<file path="config.mk">
export PLATFORM = ihp-sg13g2
export DESIGN_NAME = sigma_delta_modulator_flat
export DESIGN_NICKNAME = d
export VERILOG_FILES = /design/src/rtl/sigma_delta_modulator_if.sv /design/src/rtl/sigma_delta_modulator.sv /design/src/flat_wrapper.sv
export SDC_FILE = /design/constraint.sdc
export NUM_CORES = 1
export LEC_CHECK = 0
export ABC_AREA = 1
export BUFFER_PORTS_ARGS = -buffer_cell sg13g2_buf_4
export CORE_UTILIZATION = 50
export DETAILED_ROUTE_END_ITERATION = 16
export PLACE_DENSITY = 0.68
export SETUP_SLACK_MARGIN = 0.3
export SYNTH_ARGS = -nofsm -noshare
export SYNTH_HDL_FRONTEND = slang
export SYNTH_SLANG_ARGS = --single-unit
</file>
<file path="constraint.sdc">
create_clock -name clk_i -period 5.01 [get_ports clk_i]
set_clock_uncertainty 0.05 [all_clocks]
set_input_delay 0.501 -clock clk_i [delete_from_list [all_inputs] [get_ports clk_i]]
set_output_delay 0.501 -clock clk_i [all_outputs]
set_load 0.05 [all_outputs]
</file>
<file path="src/rtl/sigma_delta_modulator_if.sv">
// sigma_delta_modulator_if: bundles the PCM-side and bitstream-side signals of the modulator.
// Ports: osr_i (ratio select), sample_i (signed PCM), sample_rd_o (read strobe), ds_o (bitstream).
// master = sample source / output driver side, slave = modulator side.
interface sigma_delta_modulator_if;
  logic [1:0]         osr_i;
  logic signed [15:0] sample_i;
  logic               sample_rd_o;
  logic               ds_o;

  modport master (
    output osr_i,
    output sample_i,
    input  sample_rd_o,
    input  ds_o
  );

  modport slave (
    input  osr_i,
    input  sample_i,
    output sample_rd_o,
    output ds_o
  );
endinterface

</file>
<file path="src/rtl/sigma_delta_modulator.sv">
// sigma_delta_modulator: second-order 1-bit sigma-delta modulator, one PCM sample pulled per OSR frame.
// Latency: a sample captured on strobe edge E reaches i1 and ds_o at edge E+1; ds_o is a flop output.
// Backpressure: none; the source must hold sample_i during the sample_rd_o cycle.
// Ports: clk_i, rst_n_i (synchronous, active-low), sdm (slave modport: osr_i, sample_i in;
//        sample_rd_o, ds_o out). Optional macro SDM_DITHER_EN adds +/-1 LFSR dither to integrator 2.
module sigma_delta_modulator #(
  parameter int ACC_W = 20
) (
  input  logic                   clk_i,
  input  logic                   rst_n_i,
  sigma_delta_modulator_if.slave sdm
);

  // Sums carry two guard bits so they can be clamped instead of wrapping.
  localparam int SW = ACC_W + 2;
  localparam logic signed [SW-1:0] SAT_MAX = {3'b000, {(ACC_W-1){1'b1}}};
  localparam logic signed [SW-1:0] SAT_MIN = -SAT_MAX;
  localparam logic signed [SW-1:0] FB_MAG  = {{(SW-16){1'b0}}, 1'b1, 15'd0};

  logic [7:0]                cnt;
  logic [1:0]                osr_q;
  logic [7:0]                last;
  logic                      wrap;
  logic signed [15:0]        hold;
  logic signed [ACC_W-1:0]   i1;
  logic signed [ACC_W-1:0]   i2;
  logic                      ds_q;
  logic                      rd_q;

  logic signed [SW-1:0]      x_ext;
  logic signed [SW-1:0]      fb;
  logic signed [SW-1:0]      dith;
  logic signed [SW-1:0]      i1_sum;
  logic signed [SW-1:0]      i2_sum;
  logic signed [ACC_W-1:0]   i1n;
  logic signed [ACC_W-1:0]   i2n;

  function automatic logic signed [ACC_W-1:0] sat(input logic signed [SW-1:0] v);
    if (v > SAT_MAX) begin
      sat = SAT_MAX[ACC_W-1:0];
    end else if (v < SAT_MIN) begin
      sat = SAT_MIN[ACC_W-1:0];
    end else begin
      sat = v[ACC_W-1:0];
    end
  endfunction

  // Last count of the frame for the latched ratio.
  always_comb begin
    case (osr_q)
      2'd0:    last = 8'd31;
      2'd1:    last = 8'd63;
      2'd2:    last = 8'd127;
      default: last = 8'd255;
    endcase
  end

  assign wrap = (cnt == last);

`ifdef SDM_DITHER_EN
  localparam logic signed [SW-1:0] ONE = {{(SW-1){1'b0}}, 1'b1};

  logic [15:0] lfsr;
  logic        lfsr_fb;

  // Right-shifting Fibonacci form of x^16 + x^14 + x^13 + x^11 + 1.
  assign lfsr_fb = lfsr[0] ^ lfsr[2] ^ lfsr[3] ^ lfsr[5];
  assign dith    = lfsr[0] ? ONE : -ONE;

  always_ff @(posedge clk_i) begin
    if (!rst_n_i) begin
      lfsr <= 16'hACE1;
    end else begin
      lfsr <= {lfsr_fb, lfsr[15:1]};
    end
  end
`else
  assign dith = '0;
`endif

  always_comb begin
    x_ext  = {{(SW-16){hold[15]}}, hold};
    fb     = ds_q ? FB_MAG : -FB_MAG;
    i1_sum = {{2{i1[ACC_W-1]}}, i1} + x_ext - fb;
    i1n    = sat(i1_sum);
    i2_sum = {{2{i2[ACC_W-1]}}, i2} + {{2{i1n[ACC_W-1]}}, i1n} - fb + dith;
    i2n    = sat(i2_sum);
  end

  always_ff @(posedge clk_i) begin
    if (!rst_n_i) begin
      cnt   <= '0;
      osr_q <= sdm.osr_i;
      hold  <= '0;
      i1    <= '0;
      i2    <= '0;
      ds_q  <= 1'b0;
      rd_q  <= 1'b0;
    end else begin
      if (wrap) begin
        cnt   <= '0;
        osr_q <= sdm.osr_i;
        hold  <= sdm.sample_i;
      end else begin
        cnt   <= cnt + 8'd1;
      end
      // Strobe flop tracks "next count is the last one"; after a wrap the
      // count is 0, which is never the last count of any ratio.
      rd_q <= !wrap && ((cnt + 8'd1) == last);
      i1   <= i1n;
      i2   <= i2n;
      ds_q <= ~i2n[ACC_W-1];
    end
  end

  assign sdm.sample_rd_o = rd_q;
  assign sdm.ds_o        = ds_q;

endmodule

</file>
<file path="src/flat_wrapper.sv">
// flat-port wrapper written by rule: the top's interface ports become plain ports
module sigma_delta_modulator_flat 
#(
  parameter int ACC_W = 20
)
  (clk_i, rst_n_i, sdm_osr_i, sdm_sample_i, sdm_sample_rd_o, sdm_ds_o);
  sigma_delta_modulator_if sdm_i ();
  input  logic clk_i;
  input  logic rst_n_i;
  input wire logic [$bits(sdm_i.osr_i)-1:0] sdm_osr_i;
  input wire logic [$bits(sdm_i.sample_i)-1:0] sdm_sample_i;
  output wire logic [$bits(sdm_i.sample_rd_o)-1:0] sdm_sample_rd_o;
  output wire logic [$bits(sdm_i.ds_o)-1:0] sdm_ds_o;
  assign sdm_i.osr_i = sdm_osr_i;
  assign sdm_i.sample_i = sdm_sample_i;
  assign sdm_sample_rd_o = sdm_i.sample_rd_o;
  assign sdm_ds_o = sdm_i.ds_o;
  sigma_delta_modulator #(.ACC_W(ACC_W)) u_core (.clk_i(clk_i), .rst_n_i(rst_n_i), .sdm(sdm_i));
endmodule
</file>
<file path="ihp-sg13g2_excerpts/config.mk">
# Excerpt of ihp-sg13g2/config.mk
# The design's config.mk overrides what is set with ?=.
export DONT_USE_CELLS += \
sg13g2_lgcp_1 \
sg13g2_sighold \
sg13g2_slgcp_1 \
sg13g2_dfrbp_2
export MIN_ROUTING_LAYER    ?= Metal2
export MAX_ROUTING_LAYER    ?= Metal5
</file>
<file path="ihp-sg13g2_excerpts/tech.lef">
# Excerpt of ihp-sg13g2/lef/sg13g2_tech.lef
LAYER Metal1
  TYPE ROUTING ;
  DIRECTION HORIZONTAL ;
  PITCH 0.42 ;
  WIDTH 0.16 ;
END Metal1
LAYER Metal2
  TYPE ROUTING ;
  DIRECTION VERTICAL ;
  PITCH 0.48 ;
  WIDTH 0.20 ;
END Metal2
LAYER Metal3
  TYPE ROUTING ;
  DIRECTION HORIZONTAL ;
  PITCH 0.42 ;
  WIDTH 0.20 ;
END Metal3
LAYER Metal4
  TYPE ROUTING ;
  DIRECTION VERTICAL ;
  PITCH 0.48 ;
  WIDTH 0.20 ;
END Metal4
LAYER Metal5
  TYPE ROUTING ;
  DIRECTION HORIZONTAL ;
  PITCH 0.42 ;
  WIDTH 0.20 ;
END Metal5
# Excerpt of ihp-sg13g2/lef/sg13g2_stdcell.lef
SITE CoreSite
  CLASS CORE ;
  SIZE 0.48 BY 3.78 ;
END CoreSite
</file>
<file path="ihp-sg13g2_excerpts/setRC.tcl">
# Excerpt of ihp-sg13g2/setRC.tcl
# kohm/um and pF/um, for estimates until the routed wires are extracted.
set_layer_rc -layer Metal2 -resistance 2.53519E-03 -capacitance 1.69121E-04
set_layer_rc -layer Metal3 -resistance 1.54329E-03 -capacitance 1.82832E-04
set_layer_rc -layer Metal4 -resistance 6.31424E-04 -capacitance 1.66454E-04
set_layer_rc -layer Metal5 -resistance 6.84051E-04 -capacitance 8.57431E-05
set_wire_rc -signal -resistance 2.07259E-03 -capacitance 1.73072E-04
set_wire_rc -clock -resistance 2.48603E-03 -capacitance 1.44812E-04
</file>
<file path="ihp-sg13g2_excerpts/cells.lib">
/* Excerpt of the cell library that the flow read, with its values unchanged. It holds, for a
   selection of cell families, the type with the most instances after synthesis of the first run.
   Some cells of the worst setup path after layout of the first run are included. Delay tables are
   given for some arcs of that path. Of an arc's conditions, only those that set its delay on the
   path are kept. The other tables are samples, cut to their first index points. Other cells,
   attributes and tables are omitted. */
/* ihp-sg13g2/lib/sg13g2_stdcell_typ_1p20V_25C.lib */
library (sg13g2_stdcell_typ_1p20V_25C) {
  delay_model : table_lookup;
  capacitive_load_unit (1,pf);
  leakage_power_unit : "1pW";
  time_unit : "1ns";
  voltage_unit : "1V";
  nom_temperature : 25;
  nom_voltage : 1.2;
  operating_conditions (sg13g2_stdcell_typ_1p20V_25C) {
    process : 1;
    temperature : 25;
    voltage : 1.2;
  }
  lu_table_template (TIMING_DELAY_7x7ds1) {
    variable_1 : input_net_transition;
    variable_2 : total_output_net_capacitance;
  }
  power_lut_template (passive_POWER_7x1ds1) {
    variable_1 : input_transition_time;
  }
  cell (sg13g2_a21oi_1) {
    area : 9.072;
    cell_leakage_power : 114.477;
    pin (Y) {
      direction : "output";
      function : "!((A1*A2)+B1)";
      timing () {
        related_pin : "B1";
        timing_sense : negative_unate;
        timing_type : combinational;
        when : "(A1 * !A2)";
        cell_rise (TIMING_DELAY_7x7ds1) {
          index_1 ("0.0186, 0.0966, 0.174, 0.3294, 0.6408, 1.263, 2.5074");
          index_2 ("0.001, 0.0234, 0.039, 0.0648, 0.108, 0.18, 0.3");
          values ( \
            "0.0442518, 0.177882, 0.26846, 0.41776, 0.667508, 1.08338, 1.7764", \
            "0.0714742, 0.213119, 0.303945, 0.453705, 0.703854, 1.11994, 1.81422", \
            "0.0880628, 0.246723, 0.338496, 0.488213, 0.738568, 1.15557, 1.84807", \
            "0.110441, 0.306734, 0.407092, 0.56081, 0.811394, 1.22783, 1.92065", \
            "0.141166, 0.397947, 0.520893, 0.695059, 0.958079, 1.3774, 2.0701", \
            "0.181362, 0.523613, 0.681658, 0.900786, 1.2082, 1.66193, 2.36418", \
            "0.233712, 0.687653, 0.901985, 1.1898, 1.58521, 2.13159, 2.91669" \
          );
        }
      }
    }
    pin (A1) {
      direction : "input";
      capacitance : 0.00301392;
      rise_capacitance : 0.00298592;
      fall_capacitance : 0.00304192;
    }
    pin (A2) {
      direction : "input";
      capacitance : 0.00304949;
      rise_capacitance : 0.00309582;
      fall_capacitance : 0.00300316;
    }
    pin (B1) {
      direction : "input";
      capacitance : 0.00287829;
      rise_capacitance : 0.0029488;
      fall_capacitance : 0.00280779;
    }
  }
  cell (sg13g2_dfrbpq_1) {
    area : 48.9888;
    cell_leakage_power : 510.516;
    pin (Q) {
      direction : "output";
      function : "IQ";
    }
    pin (CLK) {
      direction : "input";
      capacitance : 0.00276968;
      rise_capacitance : 0.00296935;
      fall_capacitance : 0.00253673;
      internal_power () {
        rise_power (passive_POWER_7x1ds1) {
          index_1 ("0.0186, 0.0966");
          values ( \
            "0.0110468, 0.0106605" \
          );
        }
      }
    }
    pin (D) {
      direction : "input";
      capacitance : 0.00141962;
      rise_capacitance : 0.00140953;
      fall_capacitance : 0.00142972;
    }
    pin (RESET_B) {
      direction : "input";
      capacitance : 0.00508666;
      rise_capacitance : 0.00509659;
      fall_capacitance : 0.00507838;
    }
    ff (IQ,IQN) {
      clear : "RESET_B'";
      clocked_on : "CLK";
      next_state : "D";
    }
  }
  cell (sg13g2_dfrbpq_2) {
    area : 50.8032;
    pin (Q) {
      direction : "output";
      function : "IQ";
      timing () {
        related_pin : "CLK";
        timing_sense : non_unate;
        timing_type : rising_edge;
        cell_rise (TIMING_DELAY_7x7ds1) {
          index_1 ("0.0186, 0.0966, 0.174, 0.3294, 0.6408, 1.263, 2.5074");
          index_2 ("0.001, 0.0468, 0.078, 0.1296, 0.216, 0.36, 0.6");
          values ( \
            "0.167479, 0.239245, 0.282804, 0.354412, 0.474129, 0.673521, 1.006", \
            "0.205028, 0.276785, 0.320311, 0.392013, 0.511729, 0.711206, 1.04357", \
            "0.230715, 0.302456, 0.345941, 0.417511, 0.537241, 0.736556, 1.0695", \
            "0.269105, 0.340814, 0.384362, 0.455974, 0.575667, 0.774967, 1.10725", \
            "0.3243, 0.396061, 0.439583, 0.511148, 0.630938, 0.830225, 1.16242", \
            "0.400433, 0.47233, 0.515871, 0.587529, 0.707205, 0.906748, 1.23883", \
            "0.502744, 0.575123, 0.618683, 0.690349, 0.810033, 1.00941, 1.34157" \
          );
        }
      }
    }
    pin (CLK) {
      direction : "input";
      capacitance : 0.00277906;
      rise_capacitance : 0.00297907;
      fall_capacitance : 0.00254571;
    }
    pin (D) {
      direction : "input";
      capacitance : 0.00142328;
      rise_capacitance : 0.00141333;
      fall_capacitance : 0.00143324;
    }
    pin (RESET_B) {
      direction : "input";
      capacitance : 0.00513072;
      rise_capacitance : 0.00514108;
      fall_capacitance : 0.00512209;
    }
    ff (IQ,IQN) {
      clear : "RESET_B'";
      clocked_on : "CLK";
      next_state : "D";
    }
  }
  cell (sg13g2_inv_1) {
    area : 5.4432;
    cell_leakage_power : 63.0032;
    pin (Y) {
      direction : "output";
      function : "!(A)";
    }
    pin (A) {
      direction : "input";
      capacitance : 0.00286745;
      rise_capacitance : 0.0029192;
      fall_capacitance : 0.00281571;
    }
  }
  cell (sg13g2_nand2_1) {
    area : 7.2576;
    cell_leakage_power : 81.2456;
    pin (Y) {
      direction : "output";
      function : "!(A*B)";
    }
    pin (A) {
      direction : "input";
      capacitance : 0.00288593;
      rise_capacitance : 0.00292764;
      fall_capacitance : 0.00284422;
    }
    pin (B) {
      direction : "input";
      capacitance : 0.00297812;
      rise_capacitance : 0.00309603;
      fall_capacitance : 0.0028602;
    }
  }
  cell (sg13g2_nand3_1) {
    area : 9.072;
    pin (Y) {
      direction : "output";
      function : "!(A*B*C)";
      timing () {
        related_pin : "A";
        timing_sense : negative_unate;
        timing_type : combinational;
        cell_rise (TIMING_DELAY_7x7ds1) {
          index_1 ("0.0186, 0.0966, 0.174, 0.3294, 0.6408, 1.263, 2.5074");
          index_2 ("0.001, 0.0234, 0.039, 0.0648, 0.108, 0.18, 0.3");
          values ( \
            "0.0256186, 0.0893872, 0.132626, 0.204086, 0.323584, 0.523091, 0.854981", \
            "0.0492942, 0.132368, 0.176997, 0.248766, 0.368561, 0.568178, 0.900278", \
            "0.0610425, 0.166523, 0.216295, 0.290763, 0.410918, 0.610094, 0.942383", \
            "0.0764684, 0.219743, 0.282208, 0.3685, 0.496372, 0.6983, 1.03041", \
            "0.093772, 0.296743, 0.380926, 0.493789, 0.64748, 0.868578, 1.20932", \
            "0.109851, 0.394886, 0.516224, 0.669968, 0.874703, 1.14801, 1.53438", \
            "0.116703, 0.512206, 0.685813, 0.909425, 1.19502, 1.56868, 2.06045" \
          );
        }
      }
    }
    pin (A) {
      direction : "input";
      capacitance : 0.00287977;
      rise_capacitance : 0.00291574;
      fall_capacitance : 0.0028438;
    }
    pin (B) {
      direction : "input";
      capacitance : 0.00300949;
      rise_capacitance : 0.00311491;
      fall_capacitance : 0.00290407;
    }
    pin (C) {
      direction : "input";
      capacitance : 0.00297917;
      rise_capacitance : 0.00310025;
      fall_capacitance : 0.00285809;
    }
  }
  cell (sg13g2_nor2_1) {
    area : 7.2576;
    cell_leakage_power : 82.9235;
    pin (Y) {
      direction : "output";
      function : "!(A+B)";
    }
    pin (A) {
      direction : "input";
      capacitance : 0.00304068;
      rise_capacitance : 0.00301218;
      fall_capacitance : 0.00306918;
    }
    pin (B) {
      direction : "input";
      capacitance : 0.00291906;
      rise_capacitance : 0.00299277;
      fall_capacitance : 0.00284534;
    }
  }
}
</file>
Use of the excerpt's cells after synthesis of the first run

Instances and area:

| cell             | count | area (sq um) |
|---|---|---|
| nand2_1          | 128   | 929.0 |
| inv_1            | 76    | 413.7 |
| nor2_1           | 70    | 508.0 |
| dfrbpq_1         | 68    | 3331.2 |
| a21oi_1          | 55    | 499.0 |
| nand3_1          | 37    | 335.7 |
| other types (29) | 255   | 2959.3 |
| total            | 689   | 8975.8 |

Cell delays on the worst setup path of the routed design of the first run

With extracted wires. A load is pins plus wire; the timer also models wire resistance, so a delay can differ from the table's value at that load.

Path kind: register to register
Clock arrival at the launching flip-flop: 0.3226 ns

Arcs:

| cell           | pins   | edges      | wire delay to the input (ns) | input transition (ns) | fanout | load capacitance (pF) | arc delay (ns) | arrival at the output (ns) |
|---|---|---|---|---|---|---|---|---|
| dfrbpq_2       | CLK->Q | rise->rise | 0.0000                       | 0.0312                | 3      | 0.0190                | 0.2017         | 0.5243 |
| nand2_2        | B->Y   | rise->fall | 0.0003                       | 0.0510                | 2      | 0.0105                | 0.0653         | 0.5898 |
| o21ai_1        | A1->Y  | fall->rise | 0.0000                       | 0.0451                | 2      | 0.0113                | 0.1493         | 0.7392 |
| buf_1          | A->X   | rise->rise | 0.0001                       | 0.1432                | 1      | 0.0069                | 0.1130         | 0.8523 |
| nand2_2        | A->Y   | rise->fall | 0.0001                       | 0.0409                | 1      | 0.0079                | 0.0498         | 0.9021 |
| nand2_2        | A->Y   | fall->rise | 0.0001                       | 0.0471                | 2      | 0.0156                | 0.0510         | 0.9532 |
| nand2_2        | A->Y   | rise->fall | 0.0002                       | 0.0522                | 1      | 0.0069                | 0.0509         | 1.0043 |
| nand2_2        | A->Y   | fall->rise | 0.0001                       | 0.0466                | 2      | 0.0109                | 0.0432         | 1.0476 |
| nand2_2        | A->Y   | rise->fall | 0.0001                       | 0.0425                | 2      | 0.0092                | 0.0532         | 1.1009 |
| nand3_1        | A->Y   | fall->rise | 0.0001                       | 0.0507                | 2      | 0.0094                | 0.0621         | 1.1631 |
| nand3_1        | C->Y   | rise->fall | 0.0001                       | 0.0637                | 2      | 0.0122                | 0.1411         | 1.3043 |
| nand2_2        | A->Y   | fall->rise | 0.0002                       | 0.1217                | 3      | 0.0098                | 0.0607         | 1.3651 |
| (+32 left out) | -      | -          | -                            | -                     | -      | -                     | -              | - |
| nor4_1         | D->Y   | fall->rise | 0.0001                       | 0.0523                | 1      | 0.0058                | 0.1397         | 4.0225 |
| nand2b_1       | B->Y   | rise->fall | 0.0001                       | 0.1585                | 1      | 0.0043                | 0.0904         | 4.1130 |
| nor4_1         | D->Y   | fall->rise | 0.0000                       | 0.0533                | 1      | 0.0073                | 0.1583         | 4.2714 |
| nand3b_1       | B->Y   | rise->fall | 0.0001                       | 0.1793                | 1      | 0.0047                | 0.1251         | 4.3966 |
| a21oi_1        | B1->Y  | fall->rise | 0.0000                       | 0.0816                | 1      | 0.0079                | 0.1092         | 4.5059 |
| nand2_1        | A->Y   | rise->fall | 0.0001                       | 0.0962                | 1      | 0.0044                | 0.0700         | 4.5760 |
| nor2b_2        | B_N->Y | fall->fall | 0.0000                       | 0.0498                | 1      | 0.0062                | 0.0916         | 4.6676 |
| nand2_2        | A->Y   | fall->rise | 0.0000                       | 0.0280                | 1      | 0.0074                | 0.0323         | 4.7000 |
| nand2_2        | B->Y   | rise->fall | 0.0001                       | 0.0362                | 8      | 0.0358                | 0.1166         | 4.8167 |
| buf_8          | A->X   | fall->fall | 0.0004                       | 0.1195                | 8      | 0.0521                | 0.1257         | 4.9429 |
| nand2_2        | A->Y   | fall->rise | 0.0009                       | 0.0368                | 1      | 0.0066                | 0.0336         | 4.9773 |
| a21oi_2        | A1->Y  | rise->fall | 0.0000                       | 0.0419                | 1      | 0.0055                | 0.0543         | 5.0317 |

Arrival: 5.0318 ns
Required time: 5.1596 ns
Path slack: 0.1278 ns

==> results of run 1 <==
-- area by class of cell --
type	count	share of cell area
multi-input combinational	523	0.4711
sequential	68	0.3095
timing repair buffer	104	0.08987
tie	68	0.04578
inverter	79	0.04140
clock buffer	17	0.03635
clock inverter	12	0.006059
-- state kept, by name (all words and copies together), names as in the netlist --
register	count
u_core.i1	20
u_core.i2	20
u_core.hold	16
u_core.cnt	8
u_core.osr_q	2
u_core.sdm.ds_o	1
u_core.sdm.sample_rd_o	1
-- timing repair --
action	CTS	global route
pin swaps	13	24
endpoints found under the setup margin	19	21
endpoints found under the hold margin	0	0
setup buffers	29	26
gates cloned	0	0
gates resized for setup	15	28
-- logic make-up (layout without fill, tap and decap cells) --
| family | Yosys count | in the layout | share of synthesized area |
|---|---|---|---|
| mux | 2 | 2 | 0.004043 |
| other cells | 1 | 68 | 0.0008086 |
| xor+xnor | 54 | 54 | 0.08733 |
| buf+inv | 97 | 212 | 0.07742 |
| simple gates | 364 | 364 | 0.3449 |
| compound gates | 103 | 103 | 0.1144 |
| flops | 68 | 68 | 0.3711 |
-- final timing paths --
kind | endpoint | depth (start not counted)
setup / recovery | u_core.i2[2] | 55
setup reg to reg | u_core.i2[2] | 55
hold / removal | u_core.cnt[0] | 1
hold reg to reg | u_core.cnt[0] | 1
-- metrics by stage --
| step | util | TNS (ps) |
|---|---|---|
| floorplan | - | 0 |
| global placement | 0.5508 | 0 |
| detailed placement | 0.5508 | 0 |
| CTS | 0.5928 | 0 |
| global route | 0.6107 | -5984 |
| finish | 0.6107 | 0 |
-- synth_stat cells (3+ instances only) --
cell type	number
nor4_1	4
inv_1	76
buf_8	3
xor2_1	21
nand2_2	58
xnor2_1	33
o21ai_1	29
nor3_1	9
or2_1	12
and2_1	9
a21oi_2	13
a21o_1	6
nor2_1	70
buf_1	9
dfrbpq_1	68
nand3_1	37
nand2b_1	9
nor2b_1	16
nand2_1	128
a21oi_1	55
-- layer usage --
layer	wire [µm]	GRT usage
Metal5	14	0
Metal4	440	0.0006409
Metal3	6302	0.1118
Metal2	8847	0.1896
==> flow_summary.toml, run 1 <==
[placement]
place_congestion = 0.4569
place_area_um2 = 9723
dp_worst_setup_slack_ps = 28.79
place_hpwl_um = 11820
place_inst = 787
io_buffers = 21

[floorplanning]
row_count = 35
die_x_um = 169.0
core_um2 = 17650
fp.dieH_um = 169.0
io-pin-count = 22
die_area_um2 = 28560
initial_core_util = 0.5084
nWellTaps = 0

[synthesis]
synth_top_cell_area_share = 0.3711
avgSynthCellArea_um2 = 13.03
yosysWarnings = 1
synth_area_um2 = 8976
synth_largest_area_cell = "dfrbpq_1"
ys.flop_type = "dfrbpq_1"
yosysSeqAreaShare = 0.3711
synth.ff_latch_count = 68
synthTopCellsByArea = "dfrbpq_1 37%, nand2_1 10%, nand2_2 7.0%, nor2_1 5.7%, a21oi_1 5.6%"
ys_types = 35
synthCells = 689

[finish]
drive_gt1_frac = 0.1825
seqCellArea_um2 = 3337
multi_input_area_um2 = 5079
design_area_um2 = 10780
fin_nets = 881
final_cell_mix = "111 x nand2_1, 88 x inv_1, 76 x buf_1"
n_antenna_cell = 0
area_growth_pct = 20.11
layoutNonFillerInstCount = 871
fill_cells = 962
final_common_cell = "nand2_1"

[routing]
ant_nets = 0
drc = 0
avgRoutedWirePerCell_um = 17.92
drt_iter0_markers = 171
vias = 4584
dr.pass1.iters = 4
drt-vias-per-instance = 5.263
routed_wl_um = 15610

[global_routing]
grt_pass1_vias = 4465
grt_pass1_wl_um = 24880
grt_max_degree = 17
grt-ovfl-total = 0
antenna_found_initial = 0
grt_usage = 0.07326

[job]
max_cap_violations = 0

[worst_setup_path]
required_ps = 5160
critical_path_buf_inv_count = 5
r2r_setup_slack_ps = 130
crit_path_end_kind = "flip-flop"
worstSetupPathType = "reg -> reg"
startpoint = "u_core.hold[0]"
crit_top_cell = "nand2_2"
path_delay_family = "simple AND/OR/NAND/NOR gates"
cpMaxStageDelayCell = "dfrbpq_2"
arrival_ps = 5030
r2r_start = "u_core.hold[0]"
slowest_delay_ps = 200
crit_fanout = 8
startpoint_type = "flip-flop"

[clock_network]
cts-hold-fix-buffers = 0
cts_htree_levels = 4
cts_tree = "built"
clockBufferDepth = 2
cts.sinks = 68
cts.clk_slew.worst_paths_ps = 30
clk_latency_ps = 330
cts_root_buf = "buf_4"
cts_buffers = 17

[timing]
min_period_over_period = 0.9745
slew_viol_final = 0
drv_fanout = 1
fmax_mhz = 204.8
relSlewSlack = 0.9014
setup_viol = 0
fin_crit_ps = 4882
layout_setup_ws_ps = 127.8
hold_violations = 0
rsz0062_at_grt = "true"
whs_ps = 241.8
tightestPinTransition_ps = 247.3

[worst_hold_path]
hp-start = "u_core.cnt[0]"
hold_path_class = "reg -> reg"

[outcome]
status = "complete, but fails checks"
violations = "fanout limit"
Power of run 1 is not shown: default switching activity piles up to over one toggle a cycle in this logic, so the estimate is an artifact.
==> inputs of run 2 (changes only) <==
--- a/config.mk
+++ b/config.mk
@@ -7,9 +7,9 @@
 export LEC_CHECK = 0
 export ABC_AREA = 1
 export BUFFER_PORTS_ARGS = -buffer_cell sg13g2_buf_4
-export CORE_UTILIZATION = 50
+export CORE_UTILIZATION = 59
 export DETAILED_ROUTE_END_ITERATION = 16
-export PLACE_DENSITY = 0.68
+export PLACE_DENSITY = 0.78
 export SETUP_SLACK_MARGIN = 0.3
 export SYNTH_ARGS = -nofsm -noshare
 export SYNTH_HDL_FRONTEND = slang
==> constraint.sdc (replaced) <==
create_clock -name clk_i -period 5.01 [get_ports clk_i]
set_clock_uncertainty 0.05 [all_clocks]
set_input_delay 0.2505 -clock clk_i [delete_from_list [all_inputs] [get_ports clk_i]]
set_output_delay 0.2505 -clock clk_i [all_outputs]
set_load 0.05 [all_outputs]
==> run 2 against run 1 <==
  * The run still ends with fanout limit unresolved
  * Die area shrank 12%
  * Fmax grew 0.76%
  * First-iteration DRC count grew 50%
  * Hold slack lost 210 ps
  * Design area grew 2.3%
  * Non-clock buffer count grew 22
  * Cell count grew 2.5%
  * Routed wire length grew 4.3%
  * Critical endpoint is now u_core.i2[15]
  * Largest cell class unchanged
==> flow_summary.toml, run 2 (synthesized netlist as in run 1, its figures left out) <==
[outcome]
status = "complete, but fails checks"
violations = "fanout limit"

[timing]
fin_crit_ps = 4846
relSlewSlack = 0.8917
hold_violations = 0
setup_viol = 0
min_period_over_period = 0.9672
fin_tns_setup_ps = 0
drv_fanout = 1
layout_setup_ws_ps = 164.4
rsz0062_at_grt = "true"
tightestPinTransition_ps = 271.5
slew_viol_final = 0
fmax_mhz = 206.4

[floorplanning]
initial_core_util = 0.6039
die_area_um2 = 25070
fp.dieH_um = 158.3
io-pin-count = 22
row_count = 32
nWellTaps = 0
die_x_um = 158.3
core_um2 = 14860

[placement]
dp_worst_setup_slack_ps = -13.62
place_hpwl_um = 11490
io_buffers = 21
place_congestion = 0.4720

[finish]
area_growth_pct = 22.86
final_common_cell = "nand2_1"
fin_nets = 903
drive_gt1_frac = 0.1870
final_cell_mix = "109 x nand2_1, 95 x buf_1, 88 x inv_1"
n_antenna_cell = 0
top_regs = "u_core.i1 (20), u_core.i2 (20), u_core.hold (16)"
fill_cells = 676

[worst_setup_path]
cpMaxStageDelayCell = "dfrbpq_2"
critical_path_buf_inv_count = 11
required_ps = 5160
slowest_delay_ps = 190
crit_path_end_kind = "flip-flop"
path_delay_family = "simple AND/OR/NAND/NOR gates"
crit_fanout = 8
startpoint_type = "flip-flop"
worstSetupPathType = "reg -> reg"
arrival_ps = 5000
crit_top_cell = "nand2_2"
r2r_setup_slack_ps = 160

[clock_network]
cts_root_buf = "buf_4"
cts.clk_slew.worst_paths_ps = 30
clockBufferDepth = 2
cts_tree = "built"
cts_htree_levels = 4
cts_buffers = 17
cts.sinks = 68
clk_latency_ps = 330

[routing]
ant_nets = 0
avgRoutedWirePerCell_um = 18.22
drc = 0
dr.pass1.iters = 4
routed_wl_um = 16270
vias = 4744
drt-vias-per-instance = 5.312
drt_iter0_markers = 256

[global_routing]
grt_max_degree = 17
grt_pass1_vias = 4574
grt_pass1_wl_um = 25830
grt_usage = 0.08823
antenna_found_initial = 0
grt-ovfl-total = 0

[worst_hold_path]
hold_path_class = "in -> reg"

[job]
max_cap_violations = 0
run 2: changes by cell type in the layout (fill, tap and decap cells not counted), moves of 2 or more:
cell and change:
nor2_1 +2, nor2_2 -2, nand2_2 +2, buf_8 +3, a21oi_1 -3, nand2_1 -2, a21oi_2 +3, buf_1 +19
run 2: worst paths after layout:
path / from / endpoint / cells after the start
min: sdm_sample_i[5] / u_core.hold[5] / 3
max: u_core.i1[0] / u_core.i2[15] / 56
max reg2reg: u_core.i1[0] / u_core.i2[15] / 56
min reg2reg: u_core.cnt[0] / u_core.cnt[0] / 1
run 2: tightest hold or removal path, delay by kind of cell:
family	cells	cell delay, ps
buffers and inverters	2	90
AO/OA/AOI/OAI	1	50
run 2: final cells by class:
| class | count | area [µm²] | share of cell area |
|---|---|---|---|
| sequential | 68 | 3337 | 0.3026 |
| tie | 68 | 493.5 | 0.04475 |
| inverter | 79 | 446.3 | 0.04047 |
| timing repair buffer | 126 | 1179 | 0.1069 |
| clock inverter | 12 | 65.32 | 0.005923 |
| multi-input combinational | 523 | 5115 | 0.4638 |
| clock buffer | 17 | 391.9 | 0.03554 |
run 2: timing repair:
action | 4_1_cts | 5_1_grt
gates resized for setup | 27 | 28
pin swaps | 10 | 36
setup buffers | 35 | 43
hold endpoints to repair | 0 | 1
hold buffers | 0 | 1
setup endpoints to repair | 19 | 21
run 2: metrics by stage:
stage | utilization | std cells | hold WS, ps | instance area [µm²]
floorplan | - | 756 | 208.8 | 9462
global placement | 0.6532 | 785 | 233.2 | 9709
detailed placement | 0.6532 | 785 | 234.2 | 9709
CTS | 0.7112 | 849 | 12.46 | 10570
global route | 0.7419 | 893 | 0.1286 | 11030
finish | 0.7419 | 893 | 30.06 | 11030
run 2: per-layer routing:
layer   vias up  GRT usage  routed length (µm)
Metal1     2552          -                   -
Metal2     2040     0.2335                9023
Metal3      147     0.1285                6491
Metal4        5   0.003115                 748
Metal5        -          0                   6
Power of run 2 is left out for the same reason.
==> inputs of run 3 (changes only) <==
--- a/config.mk
+++ b/config.mk
@@ -7,6 +7,7 @@
 export LEC_CHECK = 0
 export ABC_AREA = 1
 export BUFFER_PORTS_ARGS = -buffer_cell sg13g2_buf_4
+export CORE_MARGIN = 24
 export CORE_UTILIZATION = 59
 export DETAILED_ROUTE_END_ITERATION = 16
 export PLACE_DENSITY = 0.78
==> run 3 against run 2 <==
  * The flow still finishes with violations (fanout limit)
  * Count of clock-buffer cells in the layout unchanged
  * Non-clock buffer count decreased by 27
  * Flip-flop and latch count unchanged
  * Cell count decreased by 3.0%
  * Sequential share of layout area increased by 0.69 points
  * Design area decreased by 2.2%
  * Via count decreased by 3.1%
  * First-iteration DRC count decreased by 17%
  * Die area increased by 17%
  * Core utilization increased by 0.69 points
  * Fmax decreased by 0.29%
  * Largest cell class unchanged
==> flow_summary.toml, run 3 (synthesized netlist as in run 1, its figures left out) <==
[routing]
ant_nets = 0
dr.pass1.iters = 4
drt_iter0_markers = 212
drt-vias-per-instance = 5.309
drc = 0
wl_metal3_um = 6447
metal2_length_um = 8696
avgRoutedWirePerCell_um = 18.62
routed_wl_um = 16120
vias = 4598
dr_wl_metal4_um = 906

[finish]
layoutNonFillerInstCount = 866
fin_util = 0.7489
drive_gt1_frac = 0.1859
fill_cells = 700
area_growth_pct = 20.13
final_common_cell = "nand2_1"
fin_nets = 876
seqCellArea_um2 = 3337
multi_input_area_um2 = 5080
n_antenna_cell = 0
top_regs = "u_core.i1 (20), u_core.i2 (20), u_core.hold (16)"
final_cell_mix = "107 x nand2_1, 88 x inv_1, 79 x nand2_2"

[global_routing]
grt_usage = 0.07476
grt_pass1_wl_um = 25640
grt_pass1_vias = 4479
grt-ovfl-total = 0
grt_max_degree = 17
antenna_found_initial = 0

[timing]
fmax_mhz = 205.8
fin_tns_setup_ps = 0
tightestPinTransition_ps = 226.9
setup_viol = 0
hold_violations = 0
slew_viol_final = 0
min_period_over_period = 0.9700
relSlewSlack = 0.9095
fin_crit_ps = 4860
drv_fanout = 1
rsz0062_at_grt = "true"
whs_ps = 26.15

[clock_network]
cts_buffers = 17
cts_root_buf = "buf_4"
cts_htree_levels = 4
cts.sinks = 68
clockBufferDepth = 2
cts.clk_slew.worst_paths_ps = 30
cts_tree = "built"
clk_latency_ps = 340

[worst_setup_path]
crit_fanout = 6
startpoint_type = "flip-flop"
path_delay_family = "simple AND/OR/NAND/NOR gates"
crit_path_end_kind = "flip-flop"
required_ps = 5160
critical_path_buf_inv_count = 7
crit_top_cell = "nand2_2"
arrival_ps = 5010
slowest_delay_ps = 200
worstSetupPathType = "reg -> reg"
cpMaxStageDelayCell = "dfrbpq_2"

[floorplanning]
row_count = 31
core_um2 = 14400
io-pin-count = 22
nWellTaps = 0
fp.dieH_um = 171.3
initial_core_util = 0.6234
die_area_um2 = 29360
die_x_um = 171.3

[worst_hold_path]
hold_path_class = "in -> reg"

[placement]
place_inst = 786
place_congestion = 0.4661
place_hpwl_um = 11720
io_buffers = 21

[outcome]
violations = "fanout limit"
status = "complete, but fails checks"

[job]
max_cap_violations = 0
-- run 3: cell count changes in the layout (fill, tap and decap cells not counted), moves of 2 or more --
cell	delta
a21oi_1	+2
a21oi_2	-2
buf_1	-27
nand2_1	-2
nand2_2	+2
nor2b_1	+3
nor2b_2	-3
-- run 3: worst min-delay path, stage by stage --
cell and delay [ps]:
buf_4 60, inv_1 30, a21oi_1 50
-- run 3: final timing paths --
check,from,endpoint,slack [ps],cells past startpoint
max,u_core.hold[0],u_core.i2[9],150,56
min,sdm_sample_i[3],u_core.hold[3],30,3
max reg2reg,u_core.hold[0],u_core.i2[9],150,56
min reg2reg,u_core.cnt[0],u_core.cnt[0],240,1
-- run 3: timing repair --
action / in CTS / in global routing
setup endpoints to repair: 20 / 21
hold buffers: 0 / 1
cloned: 0 / 0
pin swaps: 9 / 19
hold endpoints to repair: 0 / 1
setup buffers: 22 / 28
resized for setup: 13 / 33
-- run 3: per-stage QoR --
| step | instance area [µm²] | worst slack (ps) |
|---|---|---|
| after global routing | 10780 | -310.1 |
| final | 10780 | 150.3 |
| after global placement | 9716 | 202.6 |
| after floorplan | 9462 | 655.5 |
| after detailed placement | 9716 | -11.97 |
| after CTS | 10400 | 301.5 |
-- run 3: per-layer routing --
metal / track usage / vias up / share of wire
Metal4: 0.001541 / 3 / 0.056
Metal3: 0.1125 / 117 / 0.40
Metal5: 0 / - / 0.0045
Metal2: 0.1944 / 1980 / 0.54
Metal1: - / 2498 / -
-- run 3: area by class of cell --
type,count,share of cell area
Multi-Input combinational cell,523,0.4711
Clock inverter,12,0.006058
Clock buffer,17,0.03635
Tie cell,68,0.04577
Timing Repair Buffer,99,0.08985
Sequential cell,68,0.3094
Inverter,79,0.04139
Power of run 3 is left out for the same reason.
